$ cat src/rtl/wb_pkg.sv
// rtl/wb_pkg.sv - shared slot constants, request type and select decoder for wb_demux8x64
package wb_pkg;

  localparam int WB_SLOTS  = 8;
  localparam int WB_SEL_W  = 3;
  localparam int WB_DATA_W = 64;

  // One queued write request: destination slot plus payload
  typedef struct packed {
    logic [WB_SEL_W-1:0]  sel;
    logic [WB_DATA_W-1:0] data;
  } wb_req_t;

  // Select to one-hot slot enable
  function automatic logic [WB_SLOTS-1:0] dec3to8(input logic [WB_SEL_W-1:0] sel);
    logic [WB_SLOTS-1:0] onehot;
    onehot      = '0;
    onehot[sel] = 1'b1;
    return onehot;
  endfunction

endpackage

$ cat src/rtl/wb_req_fifo.sv
// rtl/wb_req_fifo.sv - synchronous FIFO of write requests in front of the slot registers
module wb_req_fifo
  import wb_pkg::*;
#(
  parameter int DEPTH = 2
) (
  input  logic    clk,
  input  logic    reset,
  input  logic    i_push,
  input  wb_req_t i_push_req,
  input  logic    i_pop,
  output wb_req_t o_head,
  output logic    o_full,
  output logic    o_empty
);

  localparam int PW = (DEPTH > 1) ? $clog2(DEPTH) : 1;
  localparam int CW = $clog2(DEPTH + 1);
  localparam logic [PW-1:0] LAST_PTR = PW'(DEPTH - 1);
  localparam logic [CW-1:0] FULL_CNT = CW'(DEPTH);

  wb_req_t       r_mem [DEPTH];
  logic [PW-1:0] r_wr_ptr;
  logic [PW-1:0] r_rd_ptr;
  logic [CW-1:0] r_count;
  logic          w_push;
  logic          w_pop;

  assign o_full  = (r_count == FULL_CNT);
  assign o_empty = (r_count == '0);
  assign w_push  = i_push && !o_full;
  assign w_pop   = i_pop && !o_empty;
  assign o_head  = r_mem[r_rd_ptr];

  // Entry storage needs no reset: occupancy decides what is readable
  always_ff @(posedge clk) begin
    if (w_push) begin
      r_mem[r_wr_ptr] <= i_push_req;
    end
  end

  // Circular pointers and occupancy count; reset drops every queued entry
  always_ff @(posedge clk or posedge reset) begin
    if (reset) begin
      r_wr_ptr <= '0;
      r_rd_ptr <= '0;
      r_count  <= '0;
    end else begin
      if (w_push) begin
        r_wr_ptr <= (r_wr_ptr == LAST_PTR) ? '0 : r_wr_ptr + 1'b1;
      end
      if (w_pop) begin
        r_rd_ptr <= (r_rd_ptr == LAST_PTR) ? '0 : r_rd_ptr + 1'b1;
      end
      case ({w_push, w_pop})
        2'b10:   r_count <= r_count + 1'b1;
        2'b01:   r_count <= r_count - 1'b1;
        default: r_count <= r_count;
      endcase
    end
  end

endmodule

$ cat src/rtl/wb_demux8x64.sv
// rtl/wb_demux8x64.sv - 1:8 x 64-bit write demux into slot registers; WB_BUF_EN adds an input FIFO
module wb_demux8x64
  import wb_pkg::*;
#(
  parameter int WIDTH     = 64,
  parameter int BUF_DEPTH = 2
) (
  input  logic                clk,
  input  logic                reset,
  input  logic                in_valid,
  output logic                in_ready,
  input  logic [WB_SEL_W-1:0] in_sel,
  input  logic [WIDTH-1:0]    in_data,
  input  logic                hold,
  input  logic                clr_valid,
  output logic [WIDTH-1:0]    out0,
  output logic [WIDTH-1:0]    out1,
  output logic [WIDTH-1:0]    out2,
  output logic [WIDTH-1:0]    out3,
  output logic [WIDTH-1:0]    out4,
  output logic [WIDTH-1:0]    out5,
  output logic [WIDTH-1:0]    out6,
  output logic [WIDTH-1:0]    out7,
  output logic [WB_SLOTS-1:0] out_valid,
  output logic                busy
);

  logic                w_accept;
  logic                w_wr_en;
  logic [WB_SEL_W-1:0] w_wr_sel;
  logic [WIDTH-1:0]    w_wr_data;
  logic [WB_SLOTS-1:0] w_wr_onehot;

  logic [WIDTH-1:0]    r_slot [WB_SLOTS];
  logic [WB_SLOTS-1:0] r_valid;

`ifdef WB_BUF_EN
  wb_req_t w_in_req;
  wb_req_t w_head;
  logic    w_full;
  logic    w_empty;
  logic    w_push;
  logic    w_pop;
  logic    w_bypass;

  assign in_ready = !w_full && !reset;
  assign w_accept = in_valid && in_ready;
  assign w_in_req = '{sel: in_sel, data: in_data};

  // Queued entries always drain first so a bypass can never overtake them
  assign w_pop    = !w_empty && !hold;
  assign w_bypass = w_accept && w_empty && !hold;
  assign w_push   = w_accept && !w_bypass;

  assign w_wr_en   = w_pop || w_bypass;
  assign w_wr_sel  = w_pop ? w_head.sel  : in_sel;
  assign w_wr_data = w_pop ? w_head.data : in_data;
  assign busy      = !w_empty || (w_accept && hold);

  wb_req_fifo #(
    .DEPTH      (BUF_DEPTH)
  ) u_req_fifo (
    .clk        (clk),
    .reset      (reset),
    .i_push     (w_push),
    .i_push_req (w_in_req),
    .i_pop      (w_pop),
    .o_head     (w_head),
    .o_full     (w_full),
    .o_empty    (w_empty)
  );
`else
  // No storage: a stall simply refuses the request
  assign in_ready  = !hold && !reset;
  assign w_accept  = in_valid && in_ready;
  assign w_wr_en   = w_accept;
  assign w_wr_sel  = in_sel;
  assign w_wr_data = in_data;
  assign busy      = 1'b0;
`endif

  assign w_wr_onehot = w_wr_en ? dec3to8(w_wr_sel) : '0;

  // Slot registers: only the decoded slot loads, the rest hold
  always_ff @(posedge clk or posedge reset) begin
    if (reset) begin
      for (int i = 0; i < WB_SLOTS; i++) begin
        r_slot[i] <= '0;
      end
    end else begin
      for (int i = 0; i < WB_SLOTS; i++) begin
        if (w_wr_onehot[i]) begin
          r_slot[i] <= w_wr_data;
        end
      end
    end
  end

  // Valid flags: a same-edge write survives the clear
  always_ff @(posedge clk or posedge reset) begin
    if (reset) begin
      r_valid <= '0;
    end else if (clr_valid) begin
      r_valid <= w_wr_onehot;
    end else begin
      r_valid <= r_valid | w_wr_onehot;
    end
  end

  assign out0      = r_slot[0];
  assign out1      = r_slot[1];
  assign out2      = r_slot[2];
  assign out3      = r_slot[3];
  assign out4      = r_slot[4];
  assign out5      = r_slot[5];
  assign out6      = r_slot[6];
  assign out7      = r_slot[7];
  assign out_valid = r_valid;

endmodule

$ cat config.mk
export PLATFORM = asap7
export DESIGN_NAME = wb_demux8x64
export DESIGN_NICKNAME = d
export VERILOG_FILES = /design/src/rtl/wb_pkg.sv /design/src/rtl/wb_req_fifo.sv /design/src/rtl/wb_demux8x64.sv
export SDC_FILE = /design/constraint.sdc
export NUM_CORES = 1
export LEC_CHECK = 0
export BUFFER_PORTS_ARGS = -buffer_cell BUFx2_ASAP7_75t_R
export CORE_MARGIN = 1
export CORE_UTILIZATION = 45
export CORNER = TC
export CTS_CLUSTER_SIZE = 14
export DETAILED_ROUTE_END_ITERATION = 8
export PLACE_DENSITY_LB_ADDON = 0.1
export SLEW_MARGIN = 0
export SYNTH_ARGS = -nofsm -noshare
export SYNTH_HDL_FRONTEND = slang
export SYNTH_SLANG_ARGS = --single-unit
$ cat constraint.sdc
# times in ps, capacitances in fF
create_clock -name clk -period 2140 [get_ports clk]
set_input_delay 428 -clock clk [delete_from_list [all_inputs] [get_ports clk]]
set_output_delay 428 -clock clk [all_outputs]
set_load 2 [all_outputs]
==> results of run 1 <==
routing by layer:
| metal | track usage [%] | share of wire (%) |
|---|---|---|
| M4 | 4.44 | 13 |
| M3 | 22.0 | 46 |
| M7 | 0 | 0 |
| M6 | 0 | 0 |
| M5 | 2.97 | 4.2 |
| M2 | 28.0 | 37 |
critical path, cell delays in order:
cell and delay (ps):
BUFx2 21, OR2x2 31, INVx1 10, BUFx2 21
state kept, by name (all words and copies together), names as in the netlist:
register,count
out1,64
out5,64
out6,64
out2,64
out3,64
out4,64
out0,64
out_valid,8
out7,64
stage by stage:
step	total power [mW]	cells	setup slack, ps	cell area (um^2)
final	0.867	3515	1200	409
after global routing	0.894	3515	1198	409
after CTS	0.871	3515	1200	409
after detailed placement	0.633	3469	1200	395
after global placement	0.632	3469	1200	395
after floorplan	0.552	2723	259	352
cell type report:
class | instances | area (um^2) | area share [%]
sequential | 520 | 197 | 48.2
multi-input combinational | 1043 | 99.1 | 24.2
timing repair buffer | 612 | 45.5 | 11.1
inverter | 525 | 23.0 | 5.63
tie | 521 | 22.8 | 5.57
clock buffer | 45 | 13.7 | 3.35
tap | 248 | 7.23 | 1.77
clock inverter | 1 | 0.350 | 0.0856
worst paths after layout:
check | from | to | slack [ps] | cells past startpoint
worst max-delay path | reset | in_ready | 1200 | 4
worst min-delay path | out_valid[3]$_DFF_PP0_ | out_valid[3]$_DFF_PP0_ | 57 | 1
worst max register to register | out4[22]$_DFFE_PP0P_ | out4[22]$_DFFE_PP0P_ | 2008 | 2
worst min register to register | out_valid[3]$_DFF_PP0_ | out_valid[3]$_DFF_PP0_ | 57 | 1
max in group asynchronous | reset | out1[22]$_DFFE_PP0P_ | 1312 | 5
min in group asynchronous | reset | out7[59]$_DFFE_PP0P_ | 366 | 2
Yosys cell counts:
library cell / n
OR3x1: 3
OR2x2: 1
INVx1: 525
OA21x2: 512
TIELOx1: 1
OR4x1: 4
OR5x1: 2
BUFx3: 46
OAI21x1: 8
TIEHIx1: 1
NAND2x1: 513
DFFASRHQNx1: 520
BUFx4f: 2
BUFx6f: 20
BUFx2: 46
cell families after synthesis:
family | synth area share (%)
flops | 59.8
compound gates | 16.1
simple gates | 13.9
buf+inv | 10.2
other cells | 0.0265
power by group through the flow:
stage	Combinational (mW)	Sequential, mW	Clock, mW
3_5_place_dp	0.247	0.386	0
3_3_place_gp	0.246	0.386	0
4_1_cts	0.248	0.382	0.241
5_1_grt	0.259	0.386	0.250
2_1_floorplan	0.161	0.391	0
6_report	0.246	0.382	0.239
==> key figures, run 1 <==
Worst hold path
  – Hold Crit Class: flop to flop

Detailed routing
  – M3 Wirelength: 3850 um
  – Routed length per placed instance: 2.37 um
  – DRC viols: 0
  – Final ANT Viol Nets: 0
  – M4 routed WL: 1060 um
  – Drt total wl: roughly 8300 um
  – Via count: 23200
  – Iteration-0 DRC Markers: 391
  – M2 WL: between 3000 and 4000 um
  – Via-per-instance ratio: 6.61
  – Drt pass-1 iters: 4

Global route
  – Grt ovf: 0
  – Pin count of the biggest net entering global routing: around 130
  – Gr usage total: 11.6%
  – Vias in the first global route: between 20000 and 25000
  – First-pass GRT wire length: 12600 um

Logic synthesis
  – Yosys top cell by area: DFFASRHQNx1
  – Netlist cell types: 15
  – Synthesized instance count: 2204
  – Mean Syn Cell Area: approximately 0.15 um^2
  – Ys Warns: 1
  – Ranking of synthesized cells by area: DFFASRHQNx1 60%, OA21x2 16%, NAND2x1 14%
  – Register area share after synthesis: 59.8%
  – Synthesized cell area: 330 um^2
  – Post-synth top area share: 59.8%
  – #FFs+latches synth: between 500 and 600

Placement
  – Hpwl dp: 5900 um
  – I/O Buffers: 592
  – GP Congestion: 0.567

Setup path
  – WS Path Type: primary input to output port
  – CP Launch Type: primary input
  – Required @ worst endpoint: 1712 ps
  – Critical Path AT: 512 ps
  – Crit-path max FO: 5
  – Endpoint type of the worst setup path: output port

Status
  – Outcome: finished with violations
  – Failing checks: max-slew violations

Clock tree
  – Post-CTS Setup Inserts: 0
  – Latest clock arrival within the worst-skew pair: between 90 and 100 ps
  – Clock buffer depth: 3
  – Total CTS buffers: 43
  – Hold_buf cts: 0
  – Clk slew on worst S/H paths: 13 ps
  – CTS tree: done
  – # resized after CTS: 0
  – Clk root buf: BUFx8
  – # H-tree levels: 2
  – TritonCTS Sinks: 520

Timing
  – F_max: 1060 MHz
  – Final setup violation count: 0
  – Worst slew pin tran: 357 ps
  – Final min period: 940 ps
  – Slew Viols, Final: 50
  – Hold slack final: 56.8 ps
  – Final period util: 43.9%
  – Hold Fails Final Rpt: 0
  – Clk_skew: 0 ps
  – Setup TNS: 0 ps
  – Slew headroom: -11.6%
  – RSZ-0062 raised after global routing: false

Final layout
  – Commonest cells after routing, fill and taps aside: 592 x BUFx2, 524 x INVx1, 520 x DFFASRHQNx1, 520 x TIEHIx1, 513 x NAND2x1
  – Layout Utilization: 56.6%
  – Synth-to-Final Area Change: 24.0%
  – Antenna cell count: 0
  – Nets: 3338
  – Share of layout cells above drive strength 1: 35.9%
  – Commonest non-fill, non-tap cell in the layout: BUFx2
  – FILL cells: 3901

Floorplan
  – Die area: 845 um^2
  – Row count: 99
  – Initial Utilization: 45.7%
  – Die Ht: around 29 um
  – Core area: 722 um^2
  – Die Wd: 29.1 um
  – Top Ports: 594

Power and ir drop
  – Power per cell area: 2120 nW/um^2
  – Clk network pwr share: between 20% and 30%
  – Register share of total power: between 40% and 50%
  – Internal power: 603 uW
  – Leakage: 296 nW
  – Switching Power: 264 uW
  – Logic pwr share: about 28%
  – Peak VDD IR: 1130 uV
  – Switching power share of the total: 30.5%

Job
  – Maximum Capacitance Violations: 0
(Power assumes the default switching activity.)
==> inputs of run 2 (changes only) <==
Settings changed: ABC_AREA from default to 1.
Clock period 2140 ps to 900 ps, I/O delays scaled along.
==> run 2 against run 1 <==
  * The run still ends with max-slew violations unresolved
  * Critical path depth grew 1
  * Utilization shrank 2.2 points
  * Sequential share of layout area shrank 5.9 points
  * Count of clock-buffer cells in the layout shrank 1
  * Register-to-register slack lost 1200 ps
  * Combinational power grew to 2.8 times the previous value
  * Area after synthesis grew 18%
  * Total power grew 130%
  * Largest cell class unchanged
==> key figures, run 2 <==
Timing
  – Final min period: 529 ps
  – F_max: 1890 MHz
  – Worst setup margin: 371 ps (-829 ps)
  – Worst slew pin tran: 333 ps (-24.6 ps)
  – Slew Viols, Final: 13 (-74%)
  – Hold Fails Final Rpt: 0 (unchanged)
  – Final setup violation count: 0 (unchanged)
  – Hold slack final: 57.5 ps (+0.778 ps)
  – Final period util: 58.8%
  – Slew headroom: -3.92% (+7.7 points)
  – Clk_skew: 0 ps (unchanged)
  – Setup TNS: 0 ps (unchanged)
  – RSZ-0062 raised after global routing: false

Logic synthesis
  – Netlist cell types: 23 (+8)
  – Register area share after synthesis: 50.6% (-9.2 points)
  – Async SR Flop Fraction: 100% (unchanged)
  – Most common cell in the netlist: OAI21x1
  – Ys Warns: 1 (unchanged)
  – Mean Syn Cell Area: 0.153 um^2 (+2.0%)
  – Post-synth top area share: 50.6% (-9.2 points)
  – Yosys top cell by area: DFFASRHQNx1
  – #FFs+latches synth: 520 (unchanged)
  – Synthesized instance count: 2551 (+16%)
  – Synth cell count leaders: 773 x OAI21x1, 590 x INVx1, 520 x DFFASRHQNx1, 135 x NAND2x1, 133 x NAND3x1
  – Synthesized cell area: 389 um^2 (+18%)
  – Ranking of synthesized cells by area: DFFASRHQNx1 51%, OAI21x1 23%, INVx1 6.6%
  – Top_reg_cell synth: DFFASRHQNx1

Placement
  – Placed cells: 3789 (+9.2%)
  – Dpl cell area: 452 um^2 (+14%)
  – I/O Buffers: 592 (unchanged)
  – Hpwl dp: 7860 um (+33%)
  – GP Congestion: 0.587 (+3.4%)
  – Worst slack, placed: 303 ps (-897 ps)

Global route
  – First-pass GRT wire length: 15900 um (+26%)
  – Gr usage total: 13.0% (+1.4 points)
  – Vias in the first global route: 24800 (+17%)
  – Pin count of the biggest net entering global routing: 102 (-22%)
  – Grt ovf: 0 (unchanged)

Detailed routing
  – Via count: 27400 (+18%)
  – DRC viols: 0 (unchanged)
  – Via-per-instance ratio: 7.14 (+8.0%)
  – Drt total wl: 10900 um (+30%)
  – Routed length per placed instance: 2.83 um (+19%)
  – Final ANT Viol Nets: 0 (unchanged)
  – M4 routed WL: 1390 um (+31%)
  – Drt pass-1 iters: 4 (unchanged)
  – Iteration-0 DRC Markers: 459 (+17%)
  – Top Layer Used: M7
  – M3 Wirelength: 5520 um (+43%)
  – M2 WL: 3510 um (+14%)

Power and ir drop
  – Total power: 2.01 mW (+130%)
  – Leakage: 285 nW (-3.8%)
  – Power per cell area: 4320 nW/um^2 (+100%)
  – Peak VDD IR: 1990 uV (+76%)

Final layout
  – Synth-to-Final Area Change: 19.7%
  – Area of the multi-input gates: 149 um^2 (+50%)
  – FILL cells: 4612 (+18%)
  – Nets: 3635 (+8.9%)
  – Fin area: 466 um^2 (+14%)
  – Antenna cell count: 0 (unchanged)
  – Register area: 197 um^2 (unchanged)
  – Commonest cells after routing, fill and taps aside: 773 x OAI21x1, 592 x BUFx2, 589 x INVx1
  – Fin cells: 3836 (+9.1%)
  – Share of layout cells above drive strength 1: 19.6% (-16 points)
  – Layout Utilization: 54.4% (-2.2 points)
  – Commonest non-fill, non-tap cell in the layout: OAI21x1

Setup path
  – Critical Path AT: 610 ps (+98 ps)
  – WS Path Type: primary input to flop
  – R2R cell count: 3 (+1)
  – Crit-path max FO: 50 (+45)
  – CP Launch Type: primary input
  – Endpoint type of the worst setup path: flop
  – R2R Setup Slk: 767 ps (-1241 ps)
  – Required @ worst endpoint: 981 ps (-731 ps)

Floorplan
  – Die area: 987 um^2 (+17%)
  – Die Wd: 31.4 um (+8.1%)
  – Top Ports: 594 (unchanged)
  – Row count: 108 (+9.1%)
  – Core area: 857 um^2 (+19%)
  – Die Ht: 31.4 um (+8.1%)
  – Initial Utilization: 45.5% (-0.23 points)

Status
  – Outcome: finished with violations
  – Failing checks: max-slew violations

Clock tree
  – Hold_buf cts: 0 (unchanged)
  – Clock buffer depth: 3 (unchanged)
  – # H-tree levels: 2 (unchanged)
  – # resized after CTS: 0 (unchanged)
  – Total CTS buffers: 43 (unchanged)
  – Post-CTS Setup Inserts: 0 (unchanged)
  – CTS tree: done
  – TritonCTS Sinks: 520 (unchanged)
  – Latest clock arrival within the worst-skew pair: 95 ps (about the same)
  – Clk root buf: BUFx8
  – Clk slew on worst S/H paths: 14 ps (about the same)

Worst hold path
  – Hold path cells: 1 (unchanged)
  – Hold Crit Class: flop to flop

Job
  – Maximum Capacitance Violations: 0 (unchanged)
## run 2: cell types whose count changed in the layout (fill, tap and decap cells not counted), sizes merged, moves of 2 or more
cell	before	now
OAI21	8	773
AOI21	0	64
OA21	512	0
INV	525	595
OR5	2	0
BUF	657	683
OR4	4	0
OR3	3	0
NOR2	0	66
OAI22	0	3
NAND2	513	136
NOR3	0	68
NAND3	0	134
## run 2: per-layer routing
layer	GRT usage [%]	vias up
M7	0	-
M3	27.5	1844
M6	0	2
M5	2.95	10
M2	27.0	15700
M1	-	9410
M4	6.15	456
## run 2: worst max-delay path: stages
cell and delay, ps:
BUFx2 31, NOR3x2 86, NAND2x1 147, BUFx6f 61, OAI21x1 24
## run 2: power breakdown
part / internal, mW / switching [mW]
Combinational: 0.235 / 0.454
Sequential: 0.710 / 0.0371
Clock: 0.318 / 0.260
## run 2: cells by family (layout without fill, tap and decap cells)
| kind of cell | Yosys count | after routing | synth area share (%) |
|---|---|---|---|
| other cells | 2 | 521 | 0.0225 |
| simple gates | 404 | 404 | 13.0 |
| flops | 520 | 520 | 50.6 |
| buf+inv | 785 | 1280 | 11.1 |
| compound gates | 840 | 840 | 25.2 |
## run 2: layout make-up
class | count | share of cell area (%)
Tie cell | 521 | 4.89
Multi-Input combinational cell | 1244 | 31.9
Sequential cell | 520 | 42.3
Clock buffer | 44 | 2.87
Inverter | 594 | 5.63
Tap cell | 271 | 1.70
Clock inverter | 3 | 0.188
Timing Repair Buffer | 639 | 10.5
## run 2: worst paths after layout
kind,start,end
max,reset,out6[42]$_DFFE_PP0P_
min,out_valid[0]$_DFF_PP0_,out_valid[0]$_DFF_PP0_
max reg2reg,out2[33]$_DFFE_PP0P_,out2[33]$_DFFE_PP0P_
min reg2reg,out_valid[0]$_DFF_PP0_,out_valid[0]$_DFF_PP0_
max in group asynchronous,reset,out7[29]$_DFFE_PP0P_
min in group asynchronous,reset,out7[62]$_DFFE_PP0P_
==> inputs of run 3 (changes only) <==
Clock period 900 ps to 525 ps, I/O delays scaled along.
==> run 3 against run 2 <==
  * The flow now finishes without violations
  * Critical path depth did not move
  * Sequential power rose by 71%
  * Final area rose by 0.68%
  * Cell count rose by 0.63%
  * Hold slack got worse by 22 ps
  * First-iteration DRC count rose by 27%
  * Count of clock-buffer cells in the layout did not move
  * Sequential share of layout area fell by 0.29 points
  * Worst setup slack got worse by 180 ps
  * Largest power group unchanged
==> key figures, run 3 (synthesis gave the netlist of run 2 again) <==
Clock tree
  – Total CTS buffers: 43 (unchanged)
  – Hold_buf cts: 0 (unchanged)
  – Latest clock arrival within the worst-skew pair: 97 ps (+2 ps)
  – # resized after CTS: 0 (unchanged)
  – CTS tree: done
  – # H-tree levels: 2 (unchanged)
  – TritonCTS Sinks: 520 (unchanged)
  – Clk slew on worst S/H paths: 13 ps (about the same)
  – Clock buffer depth: 3 (unchanged)
  – Post-CTS Setup Inserts: 0 (unchanged)
  – Clk root buf: BUFx8

Status
  – Outcome: finished clean

Detailed routing
  – Drt pass-1 iters: 4 (unchanged)
  – Routed length per placed instance: 2.86 um (+1.0%)
  – M2 WL: 3670 um (+4.6%)
  – Via-per-instance ratio: 7.30 (+2.3%)
  – Final ANT Viol Nets: 0 (unchanged)
  – M4 routed WL: 1300 um (-6.8%)
  – DRC viols: 0 (unchanged)
  – Via count: 28200 (+2.9%)
  – Drt total wl: 11000 um (+1.6%)
  – Iteration-0 DRC Markers: 583 (+27%)
  – M3 Wirelength: 5600 um (+1.5%)

Floorplan
  – Initial Utilization: 45.5% (unchanged)
  – Die area: 987 um^2 (unchanged)
  – Row count: 108 (unchanged)
  – Die Wd: 31.4 um (unchanged)
  – Die Ht: 31.4 um (unchanged)
  – Top Ports: 594 (unchanged)
  – Core area: 857 um^2 (unchanged)

Final layout
  – Share of layout cells above drive strength 1: 20.1% (+0.54 points)
  – Synth-to-Final Area Change: 20.5%
  – Layout Utilization: 54.8% (+0.37 points)
  – Fin area: 469 um^2 (+0.68%)
  – Fin cells: 3860 (+0.63%)
  – Commonest non-fill, non-tap cell in the layout: OAI21x1
  – Nets: 3659 (+0.66%)
  – Commonest cells after routing, fill and taps aside: 773 x OAI21x1, 592 x BUFx2, 589 x INVx1
  – Antenna cell count: 0 (unchanged)

Power and ir drop
  – Power per cell area: 7370 nW/um^2 (+71%)
  – Switching power share of the total: 37.3% (about the same)
  – Register share of total power: 37.0% (about the same)
  – Switching Power: 1.29 mW (+72%)
  – Internal power: 2.17 mW (+72%)
  – Peak VDD IR: 2930 uV (+47%)
  – Logic pwr share: 34.4% (+0.2 points)
  – Clk network pwr share: 28.6% (about the same)
  – Leakage: 291 nW (+2.4%)

Setup path
  – Crit-path max FO: 53 (+6.0%)
  – WS Path Type: primary input to flop
  – WP buf/inv: 2 (unchanged)
  – Crit path launch: in_sel[0]
  – CP Launch Type: primary input
  – Critical-path top delay cell: NAND3x2
  – Required @ worst endpoint: 598 ps (-383 ps)
  – Critical Path AT: 402 ps (-208 ps)
  – CP cell instances: BUFx2 -> NAND3x2 -> BUFx10 -> NOR3x1 -> NOR2x1
  – Family with the most delay on the worst path: simple AND/OR/NAND/NOR gates
  – Endpoint type of the worst setup path: flop
  – Crit-path max cell delay: 71 ps (-76 ps)
  – R2R Setup Slk: 392 ps (-374 ps)
  – FF-to-FF Start: out2[14]$_DFFE_PP0P_

Timing
  – Worst slew pin tran: 301 ps (-31.8 ps)
  – Final min period: 329 ps
  – Final setup violation count: 0 (unchanged)
  – Clk_skew: 0 ps (unchanged)
  – Slew Viols, Final: 0 (-13)
  – Slew headroom: 6.01% (+9.9 points)
  – F_max: slightly above 3000 MHz
  – Hold Fails Final Rpt: 0 (unchanged)
  – Setup TNS: 0 ps (unchanged)
  – RSZ-0062 raised after global routing: false
  – Hold slack final: 35.3 ps (-22.2 ps)
  – Final period util: between 60% and 70%

Global route
  – Pin count of the biggest net entering global routing: 144 (+41%)
  – Vias in the first global route: 25400 (+2.2%)
  – Gr usage total: 13.2% (+0.24 points)
  – First-pass GRT wire length: 16200 um (+1.9%)
  – Grt ovf: 0 (unchanged)

Job
  – Maximum Capacitance Violations: 0 (unchanged)

Placement
  – Dpl cell area: 455 um^2 (+0.70%)
  – I/O Buffers: 592 (unchanged)
  – Hpwl dp: 8070 um (+2.6%)
  – Placed cells: 3813 (+0.63%)
  – GP Congestion: 0.575 (-2.0%)

Worst hold path
  – Hold Crit Class: primary input to async pin
-- run 3: cell count changes in the layout (fill, tap and decap cells not counted), sizes merged --
| cell | previous run | this run |
|---|---|---|
| BUF | 683 | 707 |
-- run 3: routing by layer --
layer | track usage, % | share of wire, %
M2 | 28.5 | 33
M3 | 28.1 | 51
M4 | 4.80 | 12
M5 | 3.27 | 4.2
M6 | 0 | 0
M7 | 0 | 0
-- run 3: power by group through the flow --
stage               clock (mW)  combinational (mW)  sequential [mW]
finish                   0.990                1.19             1.28
global route              1.03                1.25             1.29
floorplan                    0               0.794             1.30
CTS                      0.997                1.20             1.28
global placement             0                1.18             1.30
detailed placement           0                1.19             1.30
-- run 3: stage by stage --
stage | total power [mW] | worst slack [ps]
after CTS | 3.48 | 207
final | 3.46 | 196
after global placement | 2.48 | 117
after detailed placement | 2.49 | 115
after global routing | 3.58 | 197
after floorplan | 2.09 | 66.8
-- run 3: final cells by class --
cell class | instances | area (um^2)
Sequential cell | 520 | 197
Timing Repair Buffer | 663 | 52.1
Tap cell | 271 | 7.90
Multi-Input combinational cell | 1244 | 149
Fill cell | 4573 | 387
Clock inverter | 3 | 0.875
Inverter | 594 | 26.3
Clock buffer | 44 | 13.4
Tie cell | 521 | 22.8
-- run 3: final timing paths --
| path | cells after the start | to |
|---|---|---|
| setup / recovery | 5 | out7[41]$_DFFE_PP0P_ |
| hold / removal | 2 | out2[60]$_DFFE_PP0P_ |
| setup reg to reg | 3 | out2[14]$_DFFE_PP0P_ |
| hold reg to reg | 1 | out_valid[1]$_DFF_PP0_ |
| max in group asynchronous | 3 | out2[0]$_DFFE_PP0P_ |
| min in group clk | 3 | out7[43]$_DFFE_PP0P_ |
